<file path="src/rtl/alu_pkg.sv">
// Shared ALU control codes, ALUOp/funct encodings and the issue-stage entry record.
package alu_pkg;

    localparam logic [3:0] ALU_AND = 4'd0;
    localparam logic [3:0] ALU_OR  = 4'd1;
    localparam logic [3:0] ALU_ADD = 4'd2;
    localparam logic [3:0] ALU_SUB = 4'd6;
    localparam logic [3:0] ALU_SLT = 4'd7;
    localparam logic [3:0] ALU_NOR = 4'd12;

    typedef enum logic [1:0] {
        OP_ADD   = 2'b00,
        OP_SUB   = 2'b01,
        OP_RTYPE = 2'b10,
        OP_ORI   = 2'b11
    } alu_op_e;

    localparam logic [5:0] FN_ADD = 6'h20;
    localparam logic [5:0] FN_SUB = 6'h22;
    localparam logic [5:0] FN_AND = 6'h24;
    localparam logic [5:0] FN_OR  = 6'h25;
    localparam logic [5:0] FN_SLT = 6'h2A;
    localparam logic [5:0] FN_NOR = 6'h27;

    localparam int DATA_W_DEF = 32;
    localparam int REG_W_DEF  = 5;

    // Entry record at the default datapath widths, for consumers of the stage outputs.
    typedef struct packed {
        logic [3:0]            ctl;
        logic [DATA_W_DEF-1:0] a;
        logic [DATA_W_DEF-1:0] b;
        logic [REG_W_DEF-1:0]  dst;
        logic                  illegal;
    } alu_entry_t;

endpackage

</file>
<file path="src/rtl/alu_ctl_decode.sv">
// Combinational ALUOp/funct -> 4-bit ALUctl decode; unknown R-type funct flags illegal.
module alu_ctl_decode
    import alu_pkg::*;
(
    input  logic [1:0] i_alu_op,
    input  logic [5:0] i_funct,
    output logic [3:0] o_ctl,
    output logic       o_illegal
);

    always_comb begin
        o_ctl     = ALU_AND;
        o_illegal = 1'b0;
        case (alu_op_e'(i_alu_op))
            OP_ADD: o_ctl = ALU_ADD;
            OP_SUB: o_ctl = ALU_SUB;
            OP_ORI: o_ctl = ALU_OR;
            OP_RTYPE: begin
                case (i_funct)
                    FN_ADD:  o_ctl = ALU_ADD;
                    FN_SUB:  o_ctl = ALU_SUB;
                    FN_AND:  o_ctl = ALU_AND;
                    FN_OR:   o_ctl = ALU_OR;
                    FN_SLT:  o_ctl = ALU_SLT;
                    FN_NOR:  o_ctl = ALU_NOR;
                    default: o_illegal = 1'b1;
                endcase
            end
            default: o_ctl = ALU_AND;
        endcase
    end

endmodule

</file>
<file path="src/rtl/alu_issue_stage.sv">
// ID/EX stage feeding MIPSALU: decode, operand-B select, main+skid registers.
// One-cycle latency when empty; in_ready comes straight from the skid flag.
module alu_issue_stage
    import alu_pkg::*;
#(
    parameter int WIDTH = 32,
    parameter int IMM_W = 16,
    parameter int REG_W = 5
) (
    input  logic             clk,
    input  logic             reset,
    input  logic             flush,
    input  logic             in_valid,
    output logic             in_ready,
    input  logic [1:0]       in_alu_op,
    input  logic [5:0]       in_funct,
    input  logic             in_alu_src,
    input  logic [WIDTH-1:0] in_rs_data,
    input  logic [WIDTH-1:0] in_rt_data,
    input  logic [IMM_W-1:0] in_imm,
    input  logic [REG_W-1:0] in_dst,
    output logic             out_valid,
    input  logic             out_ready,
    output logic [3:0]       ALUctl,
    output logic [WIDTH-1:0] A,
    output logic [WIDTH-1:0] B,
    output logic [REG_W-1:0] out_dst,
    output logic             out_illegal
);

    typedef struct packed {
        logic [3:0]       ctl;
        logic [WIDTH-1:0] a;
        logic [WIDTH-1:0] b;
        logic [REG_W-1:0] dst;
        logic             illegal;
    } stage_entry_t;

    logic [3:0]       w_ctl;
    logic             w_illegal;
    logic [WIDTH-1:0] w_imm_ext;
    logic             w_acc;
    logic             w_cons;
    stage_entry_t     w_new;

    stage_entry_t     r_main;
    stage_entry_t     r_skid;
    logic             r_main_vld;
    logic             r_skid_vld;

    alu_ctl_decode u_decode (
        .i_alu_op  (in_alu_op),
        .i_funct   (in_funct),
        .o_ctl     (w_ctl),
        .o_illegal (w_illegal)
    );

    // ORI treats the immediate as unsigned; every other op sign-extends it.
    assign w_imm_ext = (alu_op_e'(in_alu_op) == OP_ORI)
                     ? {{(WIDTH-IMM_W){1'b0}}, in_imm}
                     : {{(WIDTH-IMM_W){in_imm[IMM_W-1]}}, in_imm};

    assign w_new.ctl     = w_ctl;
    assign w_new.a       = in_rs_data;
    assign w_new.b       = in_alu_src ? w_imm_ext : in_rt_data;
    assign w_new.dst     = in_dst;
    assign w_new.illegal = w_illegal;

    assign in_ready = !r_skid_vld;
    assign w_acc    = in_valid && in_ready;
    assign w_cons   = r_main_vld && out_ready;

    always_ff @(posedge clk or posedge reset) begin
        if (reset) begin
            r_main_vld <= 1'b0;
            r_skid_vld <= 1'b0;
            r_main     <= '0;
            r_skid     <= '0;
        end else if (flush) begin
            r_main_vld <= 1'b0;
            r_skid_vld <= 1'b0;
        end else if (!r_main_vld || w_cons) begin
            // Skid is only ever full alongside a full main, so it drains first to keep order.
            if (r_skid_vld) begin
                r_main     <= r_skid;
                r_main_vld <= 1'b1;
                r_skid_vld <= 1'b0;
            end else if (w_acc) begin
                r_main     <= w_new;
                r_main_vld <= 1'b1;
            end else begin
                r_main_vld <= 1'b0;
            end
        end else if (w_acc) begin
            r_skid     <= w_new;
            r_skid_vld <= 1'b1;
        end
    end

    assign out_valid   = r_main_vld;
    assign ALUctl      = r_main.ctl;
    assign A           = r_main.a;
    assign B           = r_main.b;
    assign out_dst     = r_main.dst;
    assign out_illegal = r_main.illegal;

endmodule
</file>
<file path="config.mk">
export PLATFORM = asap7
export DESIGN_NAME = alu_issue_stage
export DESIGN_NICKNAME = d
export VERILOG_FILES = /design/src/rtl/alu_pkg.sv /design/src/rtl/alu_ctl_decode.sv /design/src/rtl/alu_issue_stage.sv
export SDC_FILE = /design/constraint.sdc
export NUM_CORES = 1
export LEC_CHECK = 0
export ABC_AREA = 1
export BUFFER_PORTS_ARGS = -buffer_cell BUFx2_ASAP7_75t_R
export CAP_MARGIN = 20
export CORE_AREA = 2.5 2.5 20.5 20.7
export CORNER = WC
export DETAILED_ROUTE_END_ITERATION = 7
export DIE_AREA = 0 0 23 23.2
export GPL_TIMING_DRIVEN = 0
export PLACE_DENSITY = 0.54
export SLEW_MARGIN = 20
export SYNTH_ARGS = -nofsm -noshare
export SYNTH_HDL_FRONTEND = slang
export SYNTH_SLANG_ARGS = --single-unit
</file>
<file path="constraint.sdc">
# times in ps, capacitances in fF
create_clock -name clk -period 1657 [get_ports clk]
set_input_delay 331.4 -clock clk [delete_from_list [all_inputs] [get_ports clk]]
set_output_delay 331.4 -clock clk [all_outputs]
set_load 0.5 [all_outputs]
</file>
After elaboration in Yosys (flattened, before gate mapping)

Index checks and enable logic that the tools add are counted.

Input bits: 99
Memory bits (read-only): 0
Register bits after elaboration: 150
RAM bits: 0
Memories kept: 0
Output and inout bits: 76
Latch bits: 0
Word-level logic and storage cells: 50

Divide/modulo/power cells: 0
Add/sub/neg operators: 0
$mul: 0
Magnitude comparators: 0
Reductions and logical operators: 12
Shifts and indexed selects: 0
Multiplexer cells: 15
Eq/ne operators: 9
Bitwise operators: 2

Operator list:

| kind                 | count |
|---|---|
| $mux W74             | 2 |
| $mux W32             | 2 |
| $eq A6 B6 Y1 const B | 6 |
| $pmux W4 S5          | 1 |
| $pmux W4 S4          | 1 |
| $mux W1              | 9 |
| $reduce_and A3 Y1    | 2 |
| $reduce_or A6 Y1     | 1 |
| $eq A2 B2 Y1 const B | 2 |
| $reduce_bool A2 Y1   | 2 |
| $reduce_bool A3 Y1   | 1 |
| $eq A2 B1 Y1 const B | 1 |
| $logic_and A1 B1 Y1  | 2 |
| $logic_not A1 Y1     | 2 |
| $logic_not A2 Y1     | 1 |
| $not A1 Y1           | 2 |
| $logic_or A1 B1 Y1   | 1 |

Logic depth before layout (Yosys ltp)

Gate-level depths: netlist of run 1.

Depth in word-level cells: 6
Mapped depth: 9
Gate-level depth less buffers: 7

Cells and area by module

Synthesis of run 1 repeated with hierarchy kept, for this count alone.

Cell total of the unflattened synthesis: 1027
Area total of the unflattened synthesis: 134.282 sq um

By module, submodules not included:

| module          | cells an instance | instances | sequential area each (sq um) | area each (sq um) |
|---|---|---|---|---|
| alu_issue_stage | 997               | 1         | 56.862                       | 130.856 |
| alu_ctl_decode  | 30                | 1         | 0.000                        | 3.426 |

Least setup slack after synthesis of run 1

No wires, ideal clock.

Kind: input port to flip-flop
Start: in flush
End: reg r_skid[24] (netlist bit)
Stages on the path: 7
Data required time: 1623.1 ps
Path slack: 1066.4 ps
Arrival time: 556.7 ps
Library setup time: 33.9 ps
Path buffers: 3
Cell sequence: INVx1 > AND2x2 > AND3x1 > BUFx6f > BUFx12f > BUFx3 > AO21x2

Longest elaborated chain between the ends: 2

Ends and longest elaborated chain:

| element                            | line                  | text |
|---|---|---|
| start, declared                    | alu_issue_stage.sv:12 | `input logic flush,` |
| $not A1 Y1 (no source line)        | -                     |  |
| $reduce_and A3 Y1 (no source line) | -                     |  |
| end signal, assigned               | alu_issue_stage.sv:95 | `r_skid <= w_new;` |
| end, declared                      | alu_issue_stage.sv:47 | `stage_entry_t r_skid;` |

Every way passes these cells.
A chain may end at the register's enable or synchronous reset.

Worst setup path in the final report of run 1

Start: reg r_main_vld, in the netlist out_valid
End: out out_valid

RTL lines:

| element                | line                  | text |
|---|---|---|
| start, declared        | alu_issue_stage.sv:48 | `logic r_main_vld;` |
| start signal, assigned | alu_issue_stage.sv:75 | `r_main_vld <= 1'b0;` |
| start signal, assigned | alu_issue_stage.sv:80 | `r_main_vld <= 1'b0;` |
| start signal, assigned | alu_issue_stage.sv:86 | `r_main_vld <= 1'b1;` |
| end, declared          | alu_issue_stage.sv:22 | `output logic out_valid,` |

No word-level cell between the ends.

==> results of run 1 <==
critical path: cells and delay by family (launching register included):
family,cells,cell delay [ps]
buffers and inverters,2,50
DFF,1,107
worst paths after layout:
check,from,to,slack (ps)
setup / recovery,out_valid,out_valid,1043
hold / removal,r_skid[73],r_skid[73],82
setup reg to reg,out_valid,r_skid[64],1241
hold reg to reg,r_skid[73],r_skid[73],82
max in group asynchronous,reset,r_skid[24],1254
min in group asynchronous,reset,A[19],222
final cells by class:
| class | instances | area [um^2] |
|---|---|---|
| fillers | 1788 | 177.0 |
| repair buffers | 180 | 14.49 |
| flip-flops and latches | 150 | 56.86 |
| clock inverters | 2 | 0.1458 |
| tie cells | 150 | 6.561 |
| plain buffers | 54 | 5.234 |
| inverters | 89 | 3.951 |
| well taps | 132 | 3.849 |
| multi-input cells | 491 | 45.58 |
| clock buffers | 29 | 5.759 |
per-stage QoR:
step	hold slack [ps]	power, mW	utilization	cell area, um^2
3_3_place_gp	81.17	0.1863	0.4216	134.7
2_1_floorplan	77.29	0.1666	-	118.1
4_1_cts	81.73	0.2757	0.4458	142.4
6_report	82.12	0.2728	0.4458	142.4
5_1_grt	83.72	0.2833	0.4458	142.4
3_5_place_dp	81.85	0.1871	0.4273	136.5
power breakdown:
part           leakage, nW  internal [mW]  switching [mW]
Clock                  121         0.0564          0.0315
Sequential             363          0.102          0.0146
Combinational          887         0.0377          0.0288
Total                 1370          0.196          0.0749
cell families after synthesis:
logic type             after synthesis  synth area share
buffers and inverters              143           0.08190
and+or+nand+nor                    198            0.1601
other                                1         0.0003918
AOI/OAI and AO/OA                  293            0.2482
DFF                                150            0.5094
layout by cell type, fill, tap and decap left out, types with 3 or more instances in the layout:
cell type / count
AO21x2: 6
DFFASRHQNx1: 150
AOI21x1: 4
BUFx12f: 3
BUFx3: 14
NAND3x1: 4
OAI21x1: 36
BUFx10: 26
AND2x2: 21
AOI22x1: 3
BUFx16f: 4
INVx1: 87
NAND2x1: 13
BUFx2: 200
NOR2x1: 154
TIEHIx1: 150
AO21x1: 207
OA21x2: 35
BUFx6f: 12
sequential cells by signal, summed over array words and instances (netlist names):
name and flops:
ALUctl 4, r_skid_vld 1, out_valid 1, r_skid 74, out_dst 5, A 32, B 32, out_illegal 1
routing by layer:
layer,part of all wire,global-route usage
M6,0,0
M7,0,0
M2,0.39,0.1450
M5,0.064,0.02904
M4,0.11,0.03569
M3,0.43,0.1200
==> flow_summary.yaml, run 1 <==
status:
  status: "complete, no violations"
detailed_routing:
  ant_nets: 0
  wl_m3_mm: 1.257
  first_iter_violations: 92
  wl_mm: 2.932
  drt-m2-wl_mm: 1.151
  wire_per_inst_um: 2.296
  drc_errors: 0
  firstDrtPassIters: 4
  m4_length_um: 335
  num_vias: 7981
  post_drt_via_cell_ratio: 6.250
floorplanning:
  initial_utilization: 0.3494
  die_w_um: 23
  placementRows: 66
  design.core.area_um2: 319.5
  die_h_um: 23.20
  ios: 175
  die_area_um2: 533.6
clocking:
  cts_tree: "done"
  clkSinkCount: 150
  cts_max_path_buffers: 2
  cts_resized: 0
  h-tree-depth: 4
  numCtsBuffers: 17
  cts.root.buffer_cell: "BUFx4"
  insertion_delay_ps: 125
  cts_hold_buf: 0
  cts_setup_buffers: 0
  path_clk_slew_ps: 24
place:
  dp_slack_ps: 990.1
  portBuffers: 174
  gp_congestion: 0.5366
  dp.cells: 1246
  hpwl_mm: 2.286
sta:
  final.setup.worst_slack_ps: 1043
  slew_headroom: 0.7000
  rsz0062_at_grt: "false"
  finalCritPeriodShare: 0.3706
  hold_violations: 0
  clock.fmax_mhz: 1629
  worstMarginPinSlew_ps: 95.99
  setup_viol: 0
  finalCriticalPeriod_ps: 614.0
  fin_worst_skew_ps: 7.747
  drv_slew: 0
  fin_tns_setup_ps: 0
logic_synthesis:
  synth.distinct_cells: 25
  yosys.area.top_type: "DFFASRHQNx1"
  seq_area_frac_synth: 0.5094
  ys.flop_type: "DFFASRHQNx1"
  synth.area.top_cells: "DFFASRHQNx1 (51%), AO21x1 (16%), NOR2x1 (12%)"
  synth-async-reset-ratio: 1.000
  synth.top_cells.by_count: "AO21x1 (207), NOR2x1 (154), DFFASRHQNx1 (150)"
  yosysWarnings: 1
  synth_cells: 785
  synth.most_common_cell: "AO21x1"
  synth_area_um2: 111.6
  yosysTopAreaCellShare: 0.5094
  synth_seq_cells: 150
  synth_area_per_cell_um2: 0.1422
critical_path:
  crit_required_ps: 1326
  path_class: "flip-flop to output pin"
  r2r_cells: 7
  endpoint_kind: "output pin"
  cp_cell_sequence: "INVx1, BUFx2"
  start_kind: "flip-flop"
  slowest_stage: "DFFASRHQNx1"
  critPathMaxStageDelay_ps: 107
  critPathArrivalTime_ps: 283
  cp_max_fo: 2
finish:
  synthToLayoutAreaGrowth_pct: 27.60
  nets: 1232
  final_layout_size_suffix_gt1_frac: 0.2891
  diodes: 0
  layout.cells.non_filler: 1277
global_routing:
  grt_start_max_net_pins: 28
  track_usage: 0.06674
  grt_pass1_vias: 7596
  grt_pass1_wl_mm: 4.420
  overflow: 0
hold_path:
  hold_depth: 1
  hold_class: "flip-flop to flip-flop"
flow_run:
  drv_cap: 0
power_and_ir_drop:
  p_leak_nw: 1371
  powerDensity_nw_per_um2: 1915
  ir_drop_uv: 660.4
Power figures use the tool's default switching activity.
==> run 2: changes to the inputs <==
clock period = 575 ps   (was 1657 ps; I/O delays follow)
==> flow_summary.yaml, run 2 (same netlist as run 1, synthesis figures left out) <==
status:
  status: "complete, no violations"
finish:
  layout_commonest_cell: "AO21x1"
  synthToLayoutAreaGrowth_pct: 27.03
  nets: 1229
  largest_reg_flops: 74
  final_cell_mix: "AO21x1 (207), BUFx2 (200), NOR2x1 (154)"
  diodes: 0
  nFillCells: 1715
  final_layout_size_suffix_gt1_frac: 0.2878
  regMostFlops: "r_skid"
  fin_util: 0.4438
  layout.cells.non_filler: 1275
global_routing:
  grt_pass1_wl_mm: 4.432
  track_usage: 0.06685
  grt_start_max_net_pins: 44
  grt_pass1_vias: 7585
  overflow: 0
critical_path:
  crit_required_ps: 666
  endpoint_kind: "flip-flop"
  startpoint: "out_valid"
  critPathMaxStageDelay_ps: 107
  rrSetupSlack_ps: 161
  crit_buf_inv: 3
  path_class: "flip-flop to flip-flop"
  start_kind: "flip-flop"
  r2r_cells: 7
  critPathArrivalTime_ps: 506
  critPathTopFamily: "buffers and inverters"
  slowest_stage: "DFFASRHQNx1"
  cp_cell_sequence: "NOR2x2, AND2x2, AND3x1, BUFx6f, BUFx12f, BUFx3, AO21x1"
  crit-reg2reg-launch: "out_valid"
  r2r-end: "r_skid[63]"
  cp_max_fo: 10
floorplanning:
  ios: 175
  die_w_um: 23
  die_area_um2: 533.6
  initial_utilization: 0.3494
  die_h_um: 23.20
  placementRows: 66
  design.core.area_um2: 319.5
detailed_routing:
  firstDrtPassIters: 4
  post_drt_via_cell_ratio: 6.300
  wire_per_inst_um: 2.306
  wl_mm: 2.940
  first_iter_violations: 136
  ant_nets: 0
  drc_errors: 0
  num_vias: 8033
sta:
  hold_violations: 0
  rsz0062_at_grt: "false"
  fin_tns_setup_ps: 0
  finalCriticalPeriod_ps: 414.5
  fin_worst_skew_ps: 7.983
  drv_slew: 0
  setup_viol: 0
  finalCritPeriodShare: 0.7208
  slew_headroom: 0.6923
  clock.fmax_mhz: 2413
  worstMarginPinSlew_ps: 98.46
  whs_ps: 10.33
place:
  portBuffers: 174
  hpwl_mm: 2.254
  gp_congestion: 0.5314
  dp.cells: 1243
power_and_ir_drop:
  p_leak_nw: 1355
  fin_total_pwr_mw: 0.7780
  ir_drop_uv: 1716
  powerDensity_nw_per_um2: 5487
clocking:
  cts_max_path_buffers: 2
  cts_hold_buf: 0
  cts_setup_buffers: 0
  cts_resized: 0
  clkSinkCount: 150
  numCtsBuffers: 17
  path_clk_slew_ps: 23
  insertion_delay_ps: 126
  cts.root.buffer_cell: "BUFx4"
  h-tree-depth: 4
  cts_tree: "done"
flow_run:
  drv_cap: 0
hold_path:
  hold_class: "input port to asynchronous set/reset pin"
run 2: changes by cell type in the layout (fill, tap and decap cells not counted):
cell and change:
BUFx16f -3, BUFx12f -2, BUFx8 +5, INVx6 +1, BUFx24 +2, BUFx10 -5
run 2: report_power, final:
part | internal [mW] | leakage, nW | switching (mW)
Sequential | 0.295 | 363 | 0.0418
Clock | 0.158 | 117 | 0.0912
Combinational | 0.108 | 875 | 0.0831
Total | 0.561 | 1360 | 0.216
run 2: metrics by stage:
step | instance area, um^2 | worst slack (ps)
6_report | 141.8 | 160.5
5_1_grt | 141.8 | 145.3
4_1_cts | 141.8 | 159.1
3_5_place_dp | 135.9 | 121.7
3_3_place_gp | 134.7 | -48.78
2_1_floorplan | 118.2 | 115.6
run 2: worst register-to-register path, stage delays in order (launching register included):
cell and delay (ps):
DFFASRHQNx1 107, NOR2x2 32, AND2x2 39, AND3x1 39
BUFx6f 40, BUFx12f 40, BUFx3 45, AO21x1 38
run 2: worst max-delay path by stage:
stage / to / slack [ps] / cells after the start
2_1_floorplan: ALUctl[0] / 116 / 1
3_3_place_gp: B[4] / -49 / 2
3_5_place_dp: r_skid[68] / 122 / 8
4_1_cts: r_skid[23] / 159 / 7
5_1_grt: B[8] / 145 / 7
6_report: r_skid[63] / 161 / 7
run 2: final cells by class:
cell class / count / area, um^2 / share of cell area
clock inverter: 3 / 0.2333 / 0.001645
multi-input combinational: 491 / 45.58 / 0.3214
clock buffer: 29 / 5.613 / 0.03959
buffer: 54 / 5.234 / 0.03692
sequential: 150 / 56.86 / 0.4010
timing repair buffer: 177 / 13.88 / 0.09789
inverter: 89 / 3.980 / 0.02807
tap: 132 / 3.849 / 0.02715
tie: 150 / 6.561 / 0.04627
run 2: routing by layer:
metal / routed length, um / track usage / vias up
M7: 0 / 0 / -
M6: 0 / 0 / 0
M5: 168 / 0.02710 / 0
M4: 305 / 0.03612 / 114
M3: 1302 / 0.1222 / 378
M2: 1163 / 0.1443 / 4473
M1: - / - / 3068
==> run 3: changes to the inputs <==
clock period = 410 ps   (was 575 ps; I/O delays follow)
==> flow_summary.yaml, run 3 (same netlist as run 1, synthesis figures left out) <==
finish:
  final_layout_size_suffix_gt1_frac: 0.3180
  layout_commonest_cell: "BUFx2"
  diodes: 0
  layout.cells.non_filler: 1324
  final_cell_mix: "BUFx2 (245), AO21x1 (207), NOR2x1 (154)"
  regMostFlops: "r_skid"
  nets: 1278
  synthToLayoutAreaGrowth_pct: 29.52
  final_area_um2: 144.6
  largest_reg_flops: 74
flow_run:
  drv_cap: 0
power_and_ir_drop:
  seqPwrFrac: 0.450
  p_sw_frac: 0.2996
  powerDensity_nw_per_um2: 7260
  p_leak_nw: 1393
  p_int_mw: 0.7338
  combPwrFrac: 0.263
  p_clk_frac: 0.287
  ir_drop_uv: 2248
  switching_power_mw: 0.3145
clocking:
  numCtsBuffers: 17
  h-tree-depth: 4
  clkSinkCount: 150
  cts_max_path_buffers: 2
  cts.root.buffer_cell: "BUFx4"
  path_clk_slew_ps: 24
  cts_tree: "done"
  insertion_delay_ps: 128
sta:
  finalCriticalPeriod_ps: 396.3
  slew_headroom: 0.7016
  fin_tns_setup_ps: 0
  clock.fmax_mhz: 2524
  setup_viol: 0
  rsz0062_at_grt: "true"
  hold_violations: 0
  drv_slew: 0
  fin_worst_skew_ps: 8.128
  final.setup.worst_slack_ps: 13.73
  worstMarginPinSlew_ps: 95.49
  finalCritPeriodShare: 0.9665
floorplanning:
  placementRows: 66
  ios: 175
  die_h_um: 23.20
  die_area_um2: 533.6
  die_w_um: 23
  initial_utilization: 0.3494
  design.core.area_um2: 319.5
place:
  portBuffers: 174
  gp_congestion: 0.5413
  placed_area_um2: 136.0
  dp.cells: 1243
  dp_slack_ps: -1.159
  hpwl_mm: 2.235
critical_path:
  critPathArrivalTime_ps: 491
  path_class: "flip-flop to flip-flop"
  cp_max_fo: 10
  start_kind: "flip-flop"
  endpoint_kind: "flip-flop"
  crit_required_ps: 504
detailed_routing:
  drc_errors: 0
  post_drt_via_cell_ratio: 6.267
  first_iter_violations: 170
  wl_mm: 2.945
  wire_per_inst_um: 2.224
  firstDrtPassIters: 4
  ant_nets: 0
  num_vias: 8297
global_routing:
  grtUsagem2: 0.1529
  top_usage_layer: "M2"
  m4_usage: 0.03922
  grt_pass1_vias: 7684
  grt_pass1_wl_mm: 4.483
  overflow: 0
  use_m3: 0.1192
  grt_start_max_net_pins: 46
  track_usage: 0.06712
hold_path:
  hold_class: "input port to flip-flop"
status:
  status: "complete, no violations"
run 3: changes by cell type in the layout (fill, tap and decap cells not counted), sizes merged:
cell / change
BUF: +41
INV: +8
run 3: metal layers:
metal	vias to the layer above	wire length, um
M7	-	0
M6	0	0
M5	0	104
M4	92	342
M3	421	1263
M2	4618	1235
M1	3166	-
run 3: what timing repair did:
| action | CTS | global route |
|---|---|---|
| setup buffers | 1 | 5 |
| setup endpoints to repair | 20 | 84 |
| gates resized for setup | 2 | 3 |
| endpoints found under the hold margin | 72 | 0 |
| hold buffers | 43 | 0 |
run 3: worst paths after layout:
path / startpoint / to / slack [ps] / cells past startpoint
setup / recovery: r_skid_vld / B[13] / 14 / 7
hold / removal: in_dst[1] / r_skid[2] / 12 / 3
setup reg to reg: r_skid_vld / B[13] / 14 / 7
hold reg to reg: r_skid[73] / r_skid[73] / 81 / 1
max in group asynchronous: reset / B[13] / 215 / 6
min in group asynchronous: reset / r_skid[67] / 25 / 4
run 3: cell type report:
type                    count  area [um^2]
plain buffers              54        5.263
clock buffers              21        3.922
clock inverters            11       0.8894
fillers                  1746        174.9
inverters                  89        4.024
multi-input cells         491        45.58
flip-flops and latches    150        56.86
well taps                 132        3.849
tie cells                 150        6.561
repair buffers            226        17.63
run 3: power groups by stage:
stage	clock, mW	combinational, mW	sequential, mW
2_1_floorplan	0	0.194	0.474
3_3_place_gp	0	0.268	0.479
3_5_place_dp	0	0.272	0.479
4_1_cts	0.308	0.280	0.473
5_1_grt	0.318	0.297	0.479
6_report	0.301	0.276	0.473
run 3: per-stage QoR:
stage / utilization / hold slack, ps / power, mW
2_1_floorplan: - / 77.29 / 0.6682
3_5_place_dp: 0.4256 / 81.13 / 0.7506
5_1_grt: 0.4525 / 2.458 / 1.093
4_1_cts: 0.4508 / 4.866 / 1.061
6_report: 0.4525 / 12.33 / 1.050
3_3_place_gp: 0.4216 / 80.88 / 0.7467
run 3: worst max-delay path, stage by stage (launching register included):
cell and delay, ps:
DFFASRHQNx1 94, BUFx3 43, INVx2 15, OAI21x1 20, NOR2x2 28, BUFx3 58, BUFx3 56, OA21x2 41
